### src/rtl/cpu_stoc_pkg.sv
// Shared types and helpers for the STOC store-to-CD buffer.
// Drain FSM states and the level-width helper used by the FIFO and top.
package cpu_stoc_pkg;

  typedef enum logic [1:0] {
    IDLE  = 2'd0,
    DRIVE = 2'd1,
    GAP   = 2'd2
  } drainState_t;

  // Occupancy needs to represent 0..depth inclusive.
  function automatic int levelWidth(input int depth);
    return $clog2(depth + 1);
  endfunction

endpackage

### src/rtl/cpu_stoc_fifo.sv
// Register-based synchronous FIFO with occupancy count.
// A push into a full FIFO is accepted when a pop happens on the same edge.
module cpu_stoc_fifo
  import cpu_stoc_pkg::*;
#(
  parameter int DATA_W = 16,
  parameter int DEPTH  = 4,
  parameter int LVL_W  = levelWidth(DEPTH)
) (
  input  logic              clk,
  input  logic              rstN,
  input  logic              push,
  input  logic [DATA_W-1:0] pushData,
  input  logic              pop,
  output logic [DATA_W-1:0] popData,
  output logic [LVL_W-1:0]  level,
  output logic              full,
  output logic              empty,
  output logic              pushOk
);

  localparam int PTR_W = $clog2(DEPTH);

  logic [DATA_W-1:0] mem [DEPTH];
  logic [PTR_W-1:0]  wrPtr;
  logic [PTR_W-1:0]  rdPtr;
  logic              doPush;
  logic              doPop;

  assign doPop  = pop && !empty;
  assign doPush = push && (!full || doPop);
  assign pushOk = doPush;

  // DEPTH is a power of two, so pointer wrap is plain overflow.
  always_ff @(posedge clk or negedge rstN) begin
    if (!rstN) begin
      wrPtr <= '0;
      rdPtr <= '0;
      level <= '0;
    end else begin
      if (doPush) wrPtr <= wrPtr + 1'b1;
      if (doPop)  rdPtr <= rdPtr + 1'b1;
      if (doPush && !doPop)      level <= level + 1'b1;
      else if (doPop && !doPush) level <= level - 1'b1;
    end
  end

  always_ff @(posedge clk) begin
    if (doPush) mem[wrPtr] <= pushData;
  end

  assign popData = mem[rdPtr];
  assign full    = (level == LVL_W'(DEPTH));
  assign empty   = (level == '0);

endmodule

### src/rtl/cpu_stoc_buf.sv
// STOC store buffer: captures IDB on each STOC_n falling edge into a FIFO
// and replays each word onto the CD bus with a registered drive enable.
module cpu_stoc_buf
  import cpu_stoc_pkg::*;
#(
  parameter int DATA_W   = 16,
  parameter int DEPTH    = 4,
  parameter int HOLD_CYC = 1,
  parameter int ACK_MODE = 0,
  parameter int TMO_CYC  = 15
) (
  input  logic                           sysclk,
  input  logic                           sys_rst_n,
  input  logic                           stoc_n_i,
  input  logic [DATA_W-1:0]              idb_i,
  input  logic                           cd_ack_i,
  input  logic                           ovf_clr_i,
  output logic [DATA_W-1:0]              cd_o,
  output logic                           cd_oe_o,
  output logic                           full_o,
  output logic                           empty_o,
  output logic [levelWidth(DEPTH)-1:0]   level_o,
  output logic                           ovf_o,
  output logic                           tmo_o
);

  localparam int LVL_W   = levelWidth(DEPTH);
  localparam int CNT_MAX = (HOLD_CYC > TMO_CYC) ? HOLD_CYC : TMO_CYC;
  localparam int CNT_W   = (CNT_MAX > 1) ? $clog2(CNT_MAX) : 1;
  localparam logic [CNT_W-1:0] HOLD_LAST = CNT_W'(HOLD_CYC - 1);
  localparam logic [CNT_W-1:0] TMO_LAST  = CNT_W'(TMO_CYC - 1);

  drainState_t       state, stateNext;
  logic [CNT_W-1:0]  cnt, cntNext;
  logic [DATA_W-1:0] cdReg, cdNext;
  logic              stocPrev;
  logic              pushReq;
  logic              pushOk;
  logic              popReq;
  logic              tmoSet;
  logic              ovfSet;
  logic              fifoEmpty;
  logic [DATA_W-1:0] headData;

  assign pushReq = stocPrev && !stoc_n_i;
  assign ovfSet  = pushReq && !pushOk;

  cpu_stoc_fifo #(
    .DATA_W (DATA_W),
    .DEPTH  (DEPTH),
    .LVL_W  (LVL_W)
  ) u_fifo (
    .clk      (sysclk),
    .rstN     (sys_rst_n),
    .push     (pushReq),
    .pushData (idb_i),
    .pop      (popReq),
    .popData  (headData),
    .level    (level_o),
    .full     (full_o),
    .empty    (fifoEmpty),
    .pushOk   (pushOk)
  );

  assign empty_o = fifoEmpty;

  // Handshake: a word is offered while cd_oe_o=1; with ACK_MODE=1 the consumer
  // accepts it by holding cd_ack_i=1 at a rising edge, which ends the drive.
  // With ACK_MODE=0 cd_ack_i is ignored and the word is held HOLD_CYC cycles.
  always_comb begin
    stateNext = state;
    cntNext   = cnt;
    cdNext    = cdReg;
    popReq    = 1'b0;
    tmoSet    = 1'b0;
    case (state)
      IDLE: begin
        if (!fifoEmpty) begin
          popReq    = 1'b1;
          cdNext    = headData;
          cntNext   = '0;
          stateNext = DRIVE;
        end
      end
      DRIVE: begin
        if (ACK_MODE != 0) begin
          if (cd_ack_i) begin
            stateNext = GAP;
          end else if (cnt == TMO_LAST) begin
            tmoSet    = 1'b1;
            stateNext = GAP;
          end else begin
            cntNext = cnt + 1'b1;
          end
        end else begin
          if (cnt == HOLD_LAST) stateNext = GAP;
          else                  cntNext   = cnt + 1'b1;
        end
      end
      GAP:     stateNext = IDLE;
      default: stateNext = IDLE;
    endcase
  end

  always_ff @(posedge sysclk or negedge sys_rst_n) begin
    if (!sys_rst_n) begin
      state    <= IDLE;
      cnt      <= '0;
      cdReg    <= '0;
      cd_oe_o  <= 1'b0;
      stocPrev <= 1'b1;
      ovf_o    <= 1'b0;
      tmo_o    <= 1'b0;
    end else begin
      state    <= stateNext;
      cnt      <= cntNext;
      cdReg    <= cdNext;
      cd_oe_o  <= (stateNext == DRIVE);
      stocPrev <= stoc_n_i;
      ovf_o    <= ovfSet || (ovf_o && !ovf_clr_i);
      tmo_o    <= tmoSet || (tmo_o && !ovf_clr_i);
    end
  end

  // The bus carries zero whenever it is not being driven.
  assign cd_o = cd_oe_o ? cdReg : '0;

endmodule

### config.mk
export PLATFORM = ihp-sg13g2
export DESIGN_NAME = cpu_stoc_buf
export DESIGN_NICKNAME = d
export VERILOG_FILES = /design/src/rtl/cpu_stoc_pkg.sv /design/src/rtl/cpu_stoc_fifo.sv /design/src/rtl/cpu_stoc_buf.sv
export SDC_FILE = /design/constraint.sdc
export NUM_CORES = 1
export LEC_CHECK = 0
export BUFFER_PORTS_ARGS = -buffer_cell sg13g2_buf_2
export CAP_MARGIN = 20
export CELL_PAD_IN_SITES_DETAIL_PLACEMENT = 0
export CELL_PAD_IN_SITES_GLOBAL_PLACEMENT = 1
export CORE_ASPECT_RATIO = 1.2
export CORE_MARGIN = 22
export CORE_UTILIZATION = 50
export DETAILED_ROUTE_END_ITERATION = 10
export GPL_TIMING_DRIVEN = 0
export PLACE_DENSITY_LB_ADDON = 0.08
export SKIP_CTS_REPAIR_TIMING = 1
export SYNTH_ARGS = -nofsm -noshare
export SYNTH_HDL_FRONTEND = slang
export SYNTH_HIERARCHICAL = 1
export SYNTH_SLANG_ARGS = --single-unit
export TNS_END_PERCENT = 10
### constraint.sdc
create_clock -name sysclk -period 1.9 [get_ports sysclk]
set_clock_uncertainty 0.1 [all_clocks]
set_input_delay 0.57 -clock sysclk [delete_from_list [all_inputs] [get_ports sysclk]]
set_output_delay 0.57 -clock sysclk [all_outputs]
set_load 0.05 [all_outputs]
### ihp-sg13g2_excerpts/config.mk
# Excerpt of ihp-sg13g2/config.mk
# The design's config.mk overrides what is set with ?=.
export DONT_USE_CELLS += \
sg13g2_lgcp_1 \
sg13g2_sighold \
sg13g2_slgcp_1 \
sg13g2_dfrbp_2
export CORE_MARGIN ?= 17.5
export PLACE_DENSITY ?= 0.65
export MIN_ROUTING_LAYER    ?= Metal2
export MAX_ROUTING_LAYER    ?= Metal5
### ihp-sg13g2_excerpts/tech.lef
# Excerpt of ihp-sg13g2/lef/sg13g2_tech.lef
LAYER Metal2
  TYPE ROUTING ;
  DIRECTION VERTICAL ;
  PITCH 0.48 ;
  WIDTH 0.20 ;
END Metal2
LAYER Metal3
  TYPE ROUTING ;
  DIRECTION HORIZONTAL ;
  PITCH 0.42 ;
  WIDTH 0.20 ;
END Metal3
LAYER Metal4
  TYPE ROUTING ;
  DIRECTION VERTICAL ;
  PITCH 0.48 ;
  WIDTH 0.20 ;
END Metal4
LAYER Metal5
  TYPE ROUTING ;
  DIRECTION HORIZONTAL ;
  PITCH 0.42 ;
  WIDTH 0.20 ;
END Metal5
# Excerpt of ihp-sg13g2/lef/sg13g2_stdcell.lef
SITE CoreSite
  CLASS CORE ;
  SIZE 0.48 BY 3.78 ;
END CoreSite
### ihp-sg13g2_excerpts/setRC.tcl
# Excerpt of ihp-sg13g2/setRC.tcl
# Resistance in kohm and capacitance in pF, per um of wire. Final timing uses extracted values instead.
set_layer_rc -layer Metal2 -resistance 2.53519E-03 -capacitance 1.69121E-04
set_layer_rc -layer Metal3 -resistance 1.54329E-03 -capacitance 1.82832E-04
set_layer_rc -layer Metal4 -resistance 6.31424E-04 -capacitance 1.66454E-04
set_layer_rc -layer Metal5 -resistance 6.84051E-04 -capacitance 8.57431E-05
set_wire_rc -signal -resistance 2.07259E-03 -capacitance 1.73072E-04
set_wire_rc -clock -resistance 2.48603E-03 -capacitance 1.44812E-04
### ihp-sg13g2_excerpts/cells.lib
/* Excerpt of the cell library that the flow read, with its values unchanged. It holds, for a
   selection of cell families, the type with the most instances after synthesis (run 1). It also
   covers part of the worst setup path after synthesis (run 1). Some of that path's arcs have their
   delay table, in full. Further tables are examples, with their first few index points only. Other
   cells, attributes and tables are omitted. */
/* ihp-sg13g2/lib/sg13g2_stdcell_typ_1p20V_25C.lib */
library (sg13g2_stdcell_typ_1p20V_25C) {
  delay_model : table_lookup;
  capacitive_load_unit (1,pf);
  leakage_power_unit : "1pW";
  time_unit : "1ns";
  voltage_unit : "1V";
  nom_temperature : 25;
  nom_voltage : 1.2;
  operating_conditions (sg13g2_stdcell_typ_1p20V_25C) {
    process : 1;
    temperature : 25;
    voltage : 1.2;
  }
  power_lut_template (POWER_7x7ds1) {
    variable_1 : input_transition_time;
    variable_2 : total_output_net_capacitance;
  }
  lu_table_template (TIMING_DELAY_7x7ds1) {
    variable_1 : input_net_transition;
    variable_2 : total_output_net_capacitance;
  }
  power_lut_template (passive_POWER_7x1ds1) {
    variable_1 : input_transition_time;
  }
  cell (sg13g2_and2_1) {
    area : 9.072;
    cell_leakage_power : 137.61;
    pin (X) {
      direction : "output";
      function : "(A*B)";
    }
    pin (A) {
      direction : "input";
      capacitance : 0.00254256;
    }
    pin (B) {
      direction : "input";
      capacitance : 0.00253612;
    }
  }
  cell (sg13g2_buf_4) {
    area : 14.5152;
    pin (X) {
      direction : "output";
      function : "A";
      timing () {
        related_pin : "A";
        timing_sense : positive_unate;
        timing_type : combinational;
        cell_rise (TIMING_DELAY_7x7ds1) {
          index_1 ("0.0186, 0.0966, 0.174, 0.3294, 0.6408, 1.263, 2.5074");
          index_2 ("0.001, 0.0936, 0.156, 0.2592, 0.432, 0.72, 1.2");
          values ( \
            "0.0708627, 0.146472, 0.190494, 0.262318, 0.382614, 0.582578, 0.915767", \
            "0.112562, 0.189354, 0.233147, 0.305124, 0.425221, 0.625319, 0.958699", \
            "0.142069, 0.221334, 0.264958, 0.336668, 0.456993, 0.657009, 0.989728", \
            "0.186016, 0.270647, 0.313167, 0.384914, 0.504516, 0.704125, 1.03711", \
            "0.250398, 0.343617, 0.387176, 0.458528, 0.576566, 0.774763, 1.10751", \
            "0.343592, 0.452729, 0.497676, 0.567669, 0.685707, 0.882699, 1.21466", \
            "0.476174, 0.609273, 0.659483, 0.731131, 0.84833, 1.04444, 1.3752" \
          );
        }
      }
    }
    pin (A) {
      direction : "input";
      capacitance : 0.00370215;
    }
  }
  cell (sg13g2_dfrbpq_1) {
    area : 48.9888;
    cell_leakage_power : 510.516;
    pin (Q) {
      direction : "output";
      function : "IQ";
    }
    pin (CLK) {
      direction : "input";
      capacitance : 0.00276968;
      internal_power () {
        rise_power (passive_POWER_7x1ds1) {
          index_1 ("0.0186, 0.0966, 0.174");
          values ( \
            "0.0110468, 0.0106605, 0.0106869" \
          );
        }
      }
    }
    pin (D) {
      direction : "input";
      capacitance : 0.00141962;
    }
    pin (RESET_B) {
      direction : "input";
      capacitance : 0.00508666;
    }
    ff (IQ,IQN) {
      clear : "RESET_B'";
      clocked_on : "CLK";
      next_state : "D";
    }
  }
  cell (sg13g2_mux2_1) {
    area : 18.144;
    cell_leakage_power : 246.339;
    pin (X) {
      direction : "output";
      function : "(!S*A0)+(S*A1)";
      internal_power () {
        related_pin : "S";
        rise_power (POWER_7x7ds1) {
          index_1 ("0.0186, 0.0966");
          index_2 ("0.001, 0.0234");
          values ( \
            "0.00907677, 0.00945737", \
            "0.00898543, 0.00934673" \
          );
        }
      }
    }
    pin (A0) {
      direction : "input";
      capacitance : 0.00278055;
    }
    pin (A1) {
      direction : "input";
      capacitance : 0.00288461;
    }
    pin (S) {
      direction : "input";
      capacitance : 0.00505031;
    }
  }
  cell (sg13g2_nor3_2) {
    area : 16.3296;
    pin (Y) {
      direction : "output";
      function : "!(A+B+C)";
      timing () {
        related_pin : "C";
        timing_sense : negative_unate;
        timing_type : combinational;
        cell_fall (TIMING_DELAY_7x7ds1) {
          index_1 ("0.0186, 0.0966, 0.174, 0.3294, 0.6408, 1.263, 2.5074");
          index_2 ("0.001, 0.0468, 0.078, 0.1296, 0.216, 0.36, 0.6");
          values ( \
            "0.0219158, 0.0750388, 0.109612, 0.166759, 0.262387, 0.421814, 0.687382", \
            "0.0433905, 0.121461, 0.158881, 0.217158, 0.312757, 0.472176, 0.737876", \
            "0.0543906, 0.156197, 0.200116, 0.263631, 0.361862, 0.52141, 0.786924", \
            "0.0677191, 0.208145, 0.264289, 0.341338, 0.451942, 0.617763, 0.884254", \
            "0.0840272, 0.283749, 0.360884, 0.462441, 0.600295, 0.792951, 1.07718", \
            "0.100625, 0.386853, 0.497984, 0.638178, 0.825801, 1.07197, 1.41163", \
            "0.110892, 0.514108, 0.677646, 0.884244, 1.14497, 1.48558, 1.93061" \
          );
        }
      }
    }
    pin (A) {
      direction : "input";
      capacitance : 0.00575969;
    }
    pin (B) {
      direction : "input";
      capacitance : 0.0057518;
    }
    pin (C) {
      direction : "input";
      capacitance : 0.00557185;
    }
  }
}
Cells and area after synthesis (run 1), for the excerpt's cell types

Cells by type:

| cell             | number | area (sq um) |
|---|---|---|
| dfrbpq_1         | 96     | 4702.9 |
| mux2_1           | 74     | 1342.7 |
| and2_1           | 20     | 181.4 |
| buf_4            | 4      | 58.1 |
| nor3_2           | 1      | 16.3 |
| other types (30) | 104    | 1672.8 |
| total            | 299    | 7974.3 |

Cell delays on the worst setup path before layout (run 1)

Ideal clock, no wire load.

Path type: reg-to-reg
Clock arrival at the launching flip-flop: 0.0000 ns

Arcs:

| cell     | timing arc | edges        | input slew (ns) | output load (pF) | cell delay (ns) | output arrival (ns) |
|---|---|---|---|---|---|---|
| dfrbpq_1 | CLK -> Q   | rise -> fall | 0.0000          | 0.0764           | 0.3175          | 0.3175 |
| nor3_1   | A -> Y     | fall -> rise | 0.2368          | 0.0656           | 0.7123          | 1.0298 |
| nor3_2   | C -> Y     | rise -> fall | 0.8336          | 0.0434           | 0.2988          | 1.3287 |
| buf_8    | A -> X     | fall -> fall | 0.2333          | 0.0535           | 0.1585          | 1.4872 |
| buf_8    | A -> X     | fall -> fall | 0.0435          | 0.0329           | 0.0862          | 1.5734 |
| nor2b_2  | A -> Y     | fall -> rise | 0.0286          | 0.0149           | 0.0752          | 1.6486 |
| a21oi_2  | A2 -> Y    | rise -> fall | 0.0834          | 0.0134           | 0.0924          | 1.7411 |
| nand3_1  | C -> Y     | fall -> rise | 0.0764          | 0.0039           | 0.0634          | 1.8045 |
| buf_4    | A -> X     | rise -> rise | 0.0466          | 0.0393           | 0.1173          | 1.9218 |
| buf_8    | A -> X     | rise -> rise | 0.0563          | 0.0510           | 0.0938          | 2.0156 |
| mux2_1   | S -> X     | rise -> fall | 0.0400          | 0.0014           | 0.1490          | 2.1646 |

Arrival: 2.1646 ns
Required time: 1.6783 ns
Setup slack: -0.4863 ns

==> results of run 1 <==
==> synth_stat cells, drive strengths merged (5+ instances only) <==
cell	count	share of area
a21oi	5	0.0071
inv	5	0.0034
dfrbpq	96	0.59
nor2b	6	0.0073
nand2b	5	0.0057
buf	18	0.041
mux4	16	0.076
nand3	6	0.0068
o21ai	9	0.010
and2	20	0.023
mux2	81	0.19
nor3	6	0.0077
nor2	7	0.0068
==> per-stage QoR <==
step | setup WS (ps) | total power, W
6_report | 16.29 | 0.008462
5_1_grt | -121.6 | 0.008868
4_1_cts | -727.0 | 0.008192
3_5_place_dp | -701.2 | 0.006944
3_3_place_gp | -78.92 | 0.006818
2_1_floorplan | 2.112 | 0.006314
==> worst reg2reg max path: stages (launching register included) <==
cell and delay (ps):
sg13g2_dfrbpq_2 190, sg13g2_buf_8 80, sg13g2_nor3_2 160, sg13g2_buf_1 120, sg13g2_buf_1 70, sg13g2_buf_1 60
sg13g2_buf_1 60, sg13g2_buf_1 60, sg13g2_buf_1 60, sg13g2_buf_1 80, sg13g2_buf_1 70, sg13g2_buf_1 60
sg13g2_buf_1 70, sg13g2_buf_1 70, sg13g2_buf_1 70, sg13g2_buf_1 70, sg13g2_buf_1 70, sg13g2_buf_1 70
sg13g2_buf_1 70, sg13g2_a221oi_1 80
==> cell families (layout without fill, tap and decap cells) <==
logic type,count (synthesis),count (layout),synth area share
mux,97,97,0.2623
flops,96,96,0.5898
simple gates,61,61,0.07258
buf+inv,23,153,0.04482
compound gates,16,16,0.02047
xor+xnor,5,5,0.009101
other cells,1,64,0.0009101
==> registers in the layout, indices dropped and copies added, names as in the netlist <==
register      flops
ovf_o             1
u_fifo/level      3
u_fifo/wrPtr      2
stocPrev          1
state             1
u_fifo/rdPtr      2
cd_oe_o           1
cdReg            16
tmo_o             1
u_fifo/mem       64
cnt               4
==> how the worst min path moves through the flow <==
stage                                    end          startpoint
after floorplan           state[1]$_DFF_PN0_  cnt[3]$_DFFE_PN0P_
after global placement       tmo_o$_DFF_PN0_     tmo_o$_DFF_PN0_
after detailed placement     tmo_o$_DFF_PN0_     tmo_o$_DFF_PN0_
after CTS                    tmo_o$_DFF_PN0_     tmo_o$_DFF_PN0_
after global routing         tmo_o$_DFF_PN0_           ovf_clr_i
final                        tmo_o$_DFF_PN0_     tmo_o$_DFF_PN0_
==> area by class of cell <==
class / count / area, um2
Fill cell: 759 / 5708
Sequential cell: 96 / 4710
Clock buffer: 32 / 500.8
Inverter: 5 / 27.22
Multi-Input combinational cell: 179 / 2916
Tie cell: 64 / 464.5
Buffer: 18 / 388.3
Timing Repair Buffer: 98 / 961.6
==> power groups by stage <==
stage	combinational, W	sequential (W)	clock (W)
6_report	0.00288	0.00435	0.00123
5_1_grt	0.00310	0.00442	0.00134
4_1_cts	0.00258	0.00435	0.00126
3_5_place_dp	0.00257	0.00438	0
3_3_place_gp	0.00243	0.00438	0
2_1_floorplan	0.00197	0.00435	0
==> metal layers <==
metal	track usage	vias up	routed length (um)
Metal5	0	-	0
Metal4	0	0	146
Metal2	0.1659	1251	7704
Metal1	-	1485	-
Metal3	0.1045	34	5935
==> results summary, run 1 <==
The run finished, with violations left. The checks that failed: fanout limit. The routed via count divided by cell count came out at 5.630.

The die outline area is 29,040 um2. The count of antenna diodes in the layout is 0. The arrival time at the worst endpoint came out at 1990 ps. The first-pass GRT wire length is 20,750 um. Synthesis instantiated 35 different standard cells from the library.

The average cell area after synthesis is 26.67 um2. The cell family contributing the most delay on the critical path is buffers and inverters. The well tap count came out at 0. The via count of the first global-routing pass came out at 2,971. The number of failing hold endpoints at the final stage came to 0. The total I/O pin count is 45. After routing the design area is 9968 um2. The number of buffers added by the clock tree synthesis step came out at 17. The final setup violation count is 0. Leaving out fill and tap cells, the most frequent cells in the layout are sg13g2_dfrbpq_1, sg13g2_mux2_1, sg13g2_tiehi.

In this run the vertical extent of the chip is 182.3 um. The detailed router finished its first iteration with 93 violations. Detailed placement finished with a half-perimeter wire length of 9545 um. Timing would allow up to 530.9 MHz. After the flow finishes, the layout carries non-filler instances totaling 492. The total number of vias is 2,770. Once layout is complete, the utilization of the core stands at 0.6359. The ratio of cells with drive above 1 in the final layout is 0.2134. The share of the cycle needed by the critical path after routing is 0.9914. The synthesized cell area came out at 7974 um2.

The clock share of power is 0.145. The max-fanout violation count came out at 1. The signal on the critical path passes through buf_8, nor3_2, buf_1, buf_1, buf_1, buf_1, buf_1, buf_1, buf_1, buf_1, buf_1, buf_1, buf_1, buf_1, buf_1, buf_1, buf_1, buf_1, a221oi_1. At the end of routability-driven placement, the weighted congestion stood at 0.5027.

The endpoint type of the worst setup path is a register. The number of placed instances, taps included, is 425. The global router's overall resource usage came out at 0.06575. The effective utilization at floorplan is 0.5087. The area of the core came out at 15,680 um2. The net switching fraction of the power came out at 0.2359.

The internal power summed over all cells is 0.006465 W. The maximum fanout count along the critical path is 8. The final routed DRC violation total came out at 0. The routed wire length came out at 13,790 um.

The number of pins with negative max-slew slack in the final report came to 0. Together, buffers and inverters on the worst path number 17. The most numerous cell type found on the critical path is sg13g2_buf_1.

The power density over cell area is 848.9 nW/um2. The worst register-to-register path begins at u_fifo/level[1]$_DFFE_PN0P_. The path class of the tightest hold or removal check is reg2reg. The final antenna-violating net count is 0.

The number of instances in the synthesized netlist came out at 299. The die span in x came out at 159.3 um. The clock latency at the later pin of the worst-skew pair is 350 ps. The worst register-to-register path has a depth of 19. The required time at the worst-slack endpoint came out at 2010 ps.

Relative to the synthesized area, the layout overhead comes to 25.01%. The clock root buffer is sg13g2_buf_4. Counting instances, the worst hold path has a depth of 1. Among all flip-flop cells after synthesis, the most frequent one is sg13g2_dfrbpq_1. After detailed routing, the average wire length per cell comes to 28.02 um. TritonCTS built the clock tree. The part of the total power dissipated in combinational logic came out at 0.340. The flip-flop and latch count after synthesis came out at 96. The clock-pin transition on the worst setup and hold timing paths came out at 40 ps. The clock net in this run drives a total of 96 sinks.

In this run the worst setup path begins at u_fifo/level[1]$_DFFE_PN0P_. The largest stage delay on the critical path is 190 ps. The longest clock path from root to sink contains 2 buffers. Entering global routing, the biggest net connects 17 pins. The peak supply drop is 7629 uV. The overall overflow remaining after global route came out at 0.

The first-pass detailed-route iteration total came out at 4. Following the worst setup path forward leads to its endpoint at cd_oe_o$_DFF_PN0_. The number of max-cap violations is 0.

The count of buffers added on input and output ports is 43. The warning count from the yosys run came out at 4. The slack of the worst reg-to-reg path is 20 ps.

The final net count is 500. The path type of the worst setup path is reg2reg. The clock tree synthesis step divided the H-tree into 4 levels. The initial antenna violation count came to 0. Among all stages on the critical path, the largest delay is contributed by sg13g2_dfrbpq_2. Headroom to the max-slew limit came out at 0.8355. The clock period minus worst slack came out at 1884 ps. The portion of the post-synthesis area used by sequential elements is 0.5898. The post-route setup TNS came out at 0 ps.

The worst-margin pin slew came out at 412.4 ps. The part of the power in registers is 0.514. In this run the static leakage power is 430.7 nW. Leaving out fill and tap cells, the most frequent cell in the layout is sg13g2_dfrbpq_1. The placement-stage cell area came out at 9001 um2. The number of cells on the critical path came out at 19.

The endpoint of the lowest-slack register-to-register path is cd_oe_o$_DFF_PN0_. The number of placement rows is 36. The reported net switching power is 0.001996 W. The final-layout worst hold slack came out at 179.1 ps.

The worst setup path is launched from a register.
Power figures use the tool's default switching activity.
==> run 2: changes to the inputs <==
Settings changed: ABC_AREA set to 1, CORE_UTILIZATION 50 to 48, SKIP_LAST_GASP set to 1.
==> results summary, run 2 <==
The flow ran to the end, but the final reports show violations. The checks that failed: fanout limit. The area of the core came out at 17,240 um2. The critical path ends at cd_o[14]. For the worst flop-to-flop path, the logic depth is 18. The die span in x is 164.5 um. The clock root buffer is sg13g2_buf_8. The number of failing hold endpoints at the final stage is 0. The number of fill cells came out at 924.

The final net count came out at 666. The worst-margin pin slew came out at 262.7 ps. The most common cell in the synthesized netlist is sg13g2_nand2_1. After detailed routing, the number of remaining DRC violations is 0.

The synthesized netlist contains 25 unique library cells. Routability-driven placement finished with a final weighted congestion of 0.4823. Of all nets on the critical path, the largest fanout is 8. The clock passes through at most 2 buffers. Registers take 4707 um2. The floorplan die height is 188.5 um. STA classifies the critical path startpoint as a register.

The endpoint type of the worst setup path is an output pin. Of the post-synthesis cell area, the dominant cell type holds 0.5628. The endpoint of the lowest-slack register-to-register path is u_fifo/mem[0][7]$_DFFE_PP_. The upper clock frequency limit is 555.0 MHz. The number of instances in the synthesized netlist came out at 476. The well tap count came out at 0.

The initial antenna violation count was 0. In the layout the commonest cells are sg13g2_nand2_1, sg13g2_dfrbpq_1, sg13g2_tiehi. The clock period minus worst slack is 1802 ps. TritonCTS built the clock tree. In this run the worst hold path is classified as reg2reg. The placed wire-length estimate came out at 13,040 um. In the global route stage, overall resource usage came out at 0.07355. The first-pass GRT wire length is 24,850 um. The number of DRC markers after the initial detailed-route iteration came out at 184. Tracing the worst setup path back leads to its startpoint at cd_oe_o$_DFF_PN0_. The most frequent standard cell in the layout excluding fill and tap cells is sg13g2_nand2_1. The critical path is of the reg2out type. The overall overflow remaining after global route came out at 0. The routed wire length is 16,530 um. The number of pins with negative max-slew slack in the final report came to 0. For this configuration, the core starts out at a cell density of 0.4848.

The largest net degree at the start of global routing came out at 17. The max-fanout violation count came to 1. The combined area of the multi-input logic cells came out at 3006 um2. The peak supply drop came out at 16,620 uV. In the routed layout, each cell is associated on average with a via count of 5.602. The arrival time at the worst endpoint came out at 1130 ps. 45 I/O pins were placed. Data on the critical path is required at its endpoint by 1230 ps. The total number of vias came out at 3,602.

The portion of the post-synthesis area used by sequential elements is 0.5628. The final setup violation count is 0. The relative area change from synthesis to final layout is 24.92%.

The number of buffers added by the clock tree synthesis step came out at 17. The average cell area after synthesis is 17.56 um2. The clock latency at the later pin of the worst-skew pair came out at 300 ps. The slack of the worst reg-to-reg path is 120 ps. Summed over all instances, the cell type with the most area after synthesis is sg13g2_dfrbpq_1. The count of buffers added on input and output ports is 43.

Yosys printed 4 warnings. The via count of the first global-routing pass is 3,656. The final routed wire length divided by cell count is 25.71 um. The number of flip-flops in the largest register came out at 64.

The post-route cell area came out at 10,440 um2. The die outline area came out at 31,010 um2. The largest stage delay on the critical path is 200 ps.

The leakage component of the power is 494.4 nW. The startpoint identified for the worst register-to-register timing path is u_fifo/level[2]$_DFFE_PN0P_. The count of antenna diodes in the layout is 0.

The post-layout worst setup margin came out at 98.15 ps. In this run the cell area of the synthesized design comes to 8357 um2. The ratio of cells with drive above 1 in the final layout is 0.2535. Prior to clock tree synthesis, the placed netlist has a worst setup slack of -351.1 ps. The number of placement rows came out at 38. The detail route stage leaves a number of antenna-violating nets equal to 0.

The worst pin sits at a relative slew slack of 0.8952. The slowest stage of the critical path is the sg13g2_dfrbpq_1 cell. The largest registers in the layout are u_fifo/mem: 64 flops, cdReg: 16 flops, cnt: 4 flops. The placement-stage cell area came out at 9415 um2. The clock-pin transition on the worst setup and hold timing paths is 30 ps.

The first-pass detailed-route iteration total came out at 4. The total clock sinks is 96. Ranked by total cell area, the synthesized netlist is headed by sg13g2_dfrbpq_1, sg13g2_nand2_1, sg13g2_a21oi_2. The flip-flop and latch count after synthesis came out at 96. The power density over cell area is 861.4 nW/um2. Ranked by instance count, the synthesized netlist is headed by sg13g2_nand2_1, sg13g2_dfrbpq_1, sg13g2_inv_1. The maximum level of the CTS H-tree is 4. Measured on the finished design, the core utilization comes to 0.6057.

The power consumption is 0.008993 W. Setup repair after global routing could not meet its margin everywhere. Ranked by flip-flop count, first place goes to u_fifo/mem. The share of the cycle needed by the critical path after routing came out at 0.9483. The main flop type after synthesis is sg13g2_dfrbpq_1.

The number of max-cap violations came out at 0. The critical path goes through buf_8, buf_4, buf_2, buf_4, nand2_1, inv_1, buf_2.
## run 2: worst min-delay path by stage
stage               slack [ps]                          end                         from  depth (start not counted)
finish                     170              tmo_o$_DFF_PN0_              tmo_o$_DFF_PN0_                          1
detailed placement         170              tmo_o$_DFF_PN0_              tmo_o$_DFF_PN0_                          1
global route               180              tmo_o$_DFF_PN0_              tmo_o$_DFF_PN0_                          1
global placement           160              tmo_o$_DFF_PN0_              tmo_o$_DFF_PN0_                          1
floorplan                  160  u_fifo/wrPtr[0]$_DFFE_PN0P_  u_fifo/wrPtr[0]$_DFFE_PN0P_                          1
CTS                        170              tmo_o$_DFF_PN0_              tmo_o$_DFF_PN0_                          1
## run 2: cells by family after synthesis
group,share of synthesized area
muxes,0.03474
and+or+nand+nor,0.1698
buffers and inverters,0.07664
AOI/OAI and AO/OA,0.1465
other,0.0008685
DFF,0.5628
xor gates and xnor gates,0.008685
## run 2: critical path: cells and delay by family, from the launching register on
kind,cells,cell delay [ps]
DFF,1,200
and+or+nand+nor,1,60
buffers and inverters,6,580
## run 2: metal layers
layer	global-route usage	vias up	wire length [um]
Metal4	0.002174	2	724
Metal1	-	1894	-
Metal2	0.1831	1610	8624
Metal5	0	-	15
Metal3	0.1160	96	7166
## run 2: where the power goes
group	switching (W)	internal [W]
combinational	0.00162	0.00119
sequential	0.000332	0.00401
clock	0.000582	0.00126
## run 2: through the flow
step	hold WS (ps)	TNS, ps	instances
after floorplan	160.5	0	539
after global placement	163.2	0	582
after detailed placement	166.8	-14940	611
after CTS	174.6	-17200	628
after global routing	184.2	-248.9	643
final	171.0	0	643
## run 2: cell type report
type / count / area share
multi-input cells: 306 / 0.2880
clock buffers: 17 / 0.07178
plain buffers: 26 / 0.03650
flip-flops and latches: 96 / 0.4508
inverters: 47 / 0.02503
repair buffers: 87 / 0.08342
tie cells: 64 / 0.04449
==> run 3: changes to the inputs <==
Settings changed: PLACE_DENSITY set to 0.9, PLACE_DENSITY_LB_ADDON 0.08 to not set.
==> results summary, run 3 (synthesized netlist as in run 2, its figures left out) <==
The number of cells on the worst reg-to-reg path is 17. The number of clock buffers added by TritonCTS is 17. In this design, the largest share of critical-path delay is due to buffers and inverters. Counting instances, the worst hold path has a depth of 1. The max-fanout violation count came out at 1. The die span in x came out at 164.5 um. Setup repair after global routing could not meet its margin everywhere. The fraction of Metal2 tracks used by global routing is 0.1937. The largest stage delay on the critical path came out at 200 ps. The total I/O pin count came out at 45.

The worst-margin pin slew came out at 237.9 ps. The die outline area is 31,010 um2. The clock latency at the later pin of the worst-skew pair came out at 300 ps. The first-pass detailed-route iteration total came out at 5. The number of port buffers came out at 43.

The relative area change from synthesis to final layout is 24.19%. STA classifies the critical path startpoint as a register. The power density over cell area is 865.9 nW/um2.

Traced cell by cell, the critical path runs through buf_8, buf_2, buf_2, buf_4, nand2_1, inv_1, buf_2. TritonCTS built the clock tree. The endpoint type of the worst setup path is an output pin. The via count of the first global-routing pass is 3,730. The largest registers in the layout are u_fifo/mem: 64 flops, cdReg: 16 flops, cnt: 4 flops. The number of fill cells came out at 906. The number of flip-flops in the largest register is 64. The number of placement rows came out at 38.

The final routed DRC violation total came out at 0. The longest clock path from root to sink contains 2 buffers. The endpoint of the lowest-slack register-to-register path is u_fifo/mem[1][4]$_DFFE_PP_. The library cells used most frequently in the layout, excluding fill and tap cells, are sg13g2_nand2_1, sg13g2_dfrbpq_1, sg13g2_tiehi. The max-slew headroom at the worst pin came out at 0.9051. The final reports fail on fanout limit. Of the cells placed in the final design, the portion with a size suffix greater than 1 is 0.2531. The number of pins with negative max-slew slack in the final report is 0. The clock period minus worst slack came out at 1823 ps. The worst hold path terminates at tmo_o$_DFF_PN0_. The critical-path cell with the highest stage delay is sg13g2_dfrbpq_1. The overall overflow remaining after global route is 0. The clock-pin transition on the worst setup and hold timing paths came out at 30 ps. The share of the cycle needed by the critical path after routing came out at 0.9595. The effective utilization at floorplan is 0.4848.

The clock root buffer is sg13g2_buf_8. The initial antenna violation count is 0. The routed via count divided by cell count is 5.697. For flop-to-flop paths, the worst setup slack is 80 ps. The maximum fanout count along the critical path is 8. The placed wire-length estimate is 12,700 um. The floorplan die height is 188.5 um. Counting flops per register, the top entry is u_fifo/mem.

Summed over all cells, the static leakage comes to 498.0 nW. The count of buffer and inverter cells on the critical path is 6. The count of nets left with antenna violations once routing finished came out at 0.

The global router's overall resource usage is 0.07355. The peak supply drop is 14,440 uV. For this run, global-route usage on Metal3 was measured as 0.1081. The post-route cell area came out at 10,380 um2. The library cell used most frequently in the layout, excluding fill and tap cells, is sg13g2_nand2_1. The final routed wire length divided by cell count came out at 25.53 um. The largest net degree at the start of global routing came out at 17. The total clock sinks is 96. The run finished, with violations left. The worst hold path begins at tmo_o$_DFF_PN0_. The worst hold-check path type is reg2reg.

The number of failing hold endpoints at the final stage came to 0. The well tap count is 0. The number of DRC markers after the initial detailed-route iteration came out at 254. The first global-routing pass estimated 24,950 um of wire.

The count of antenna diodes in the layout came out at 0. The floorplan step defined a core boundary enclosing 17,240 um2. The worst register-to-register path begins at u_fifo/level[0]$_DFFE_PN0P_. The maximum level of the CTS H-tree came out at 4. The final-layout worst hold slack came out at 174.7 ps. For the worst setup path, the data required time is 1230 ps. After global routing, the most crowded layer is Metal2. In this run the cell area measured after placement is 9415 um2. At the worst endpoint, the arrival time is 1150 ps. The critical path in this run is classified as reg2out. The routed wire length came out at 16,340 um. By instance count, the cell type seen most on the critical path is sg13g2_buf_2.

Setup violations remaining at the end of the flow were counted as 0. The upper clock frequency limit is 548.5 MHz. The total number of vias came out at 3,646. In the final design database the tool counted 663 nets.

The power consumption came out at 0.008987 W. The tool flagged a number of max-cap violations equal to 0. At the end of routability-driven placement, the weighted congestion stood at 0.4863. For this run, global-route usage on Metal4 was measured as 0.001594.
run 3: cell count changes in the layout (fill, tap and decap cells not counted):
cell and delta:
sg13g2_buf_1 -2, sg13g2_buf_8 -3, sg13g2_buf_4 +1, sg13g2_buf_2 +1
run 3: worst max path at each step:
| stage | cells past startpoint | end | from | slack (ps) |
|---|---|---|---|---|
| final | 7 | cd_o[9] | cd_oe_o$_DFF_PN0_ | 80 |
| after global routing | 17 | u_fifo/mem[1][4]$_DFFE_PP_ | u_fifo/level[0]$_DFFE_PN0P_ | -60 |
| after CTS | 16 | u_fifo/mem[2][15]$_DFFE_PP_ | cd_oe_o$_DFF_PN0_ | -360 |
| after detailed placement | 17 | u_fifo/mem[0][14]$_DFFE_PP_ | cd_oe_o$_DFF_PN0_ | -350 |
| after global placement | 16 | u_fifo/mem[0][12]$_DFFE_PP_ | u_fifo/level[0]$_DFFE_PN0P_ | 200 |
| after floorplan | 16 | u_fifo/mem[2][10]$_DFFE_PP_ | u_fifo/level[0]$_DFFE_PN0P_ | 50 |
run 3: power breakdown:
group,switching [W],internal [W],total (W)
Combinational,0.00163,0.00116,0.00279
Clock,0.000589,0.00126,0.00185
Sequential,0.000336,0.00401,0.00435
run 3: stage by stage:
step	util	setup WS (ps)	TNS [ps]	std cells
after floorplan	-	51.01	0	539
after global placement	0.5340	196.7	0	582
after global routing	0.6021	-63.90	-510.0	640
after CTS	0.5897	-363.8	-17160	628
after detailed placement	0.5462	-352.7	-15390	611
final	0.6021	76.94	0	640
run 3: metal layers:
metal / wire (um) / vias up
Metal5: 6 / -
Metal4: 1022 / 2
Metal3: 6698 / 130
Metal2: 8608 / 1615
Metal1: - / 1899
run 3: worst reg2reg max path: cells and delay by family, from the launching register on:
kind	cells	stage delay, ps
flops	1	200
compound gates	1	70
simple gates	9	720
buf+inv	7	580
run 3: area by class of cell:
type | count | area [um2] | share of cell area
timing repair buffer | 84 | 809.2 | 0.07797
buffer | 26 | 381.0 | 0.03671
clock buffer | 17 | 749.3 | 0.07220
sequential | 96 | 4707 | 0.4535
multi-input combinational | 306 | 3006 | 0.2897
inverter | 47 | 261.3 | 0.02517
tie | 64 | 464.5 | 0.04476
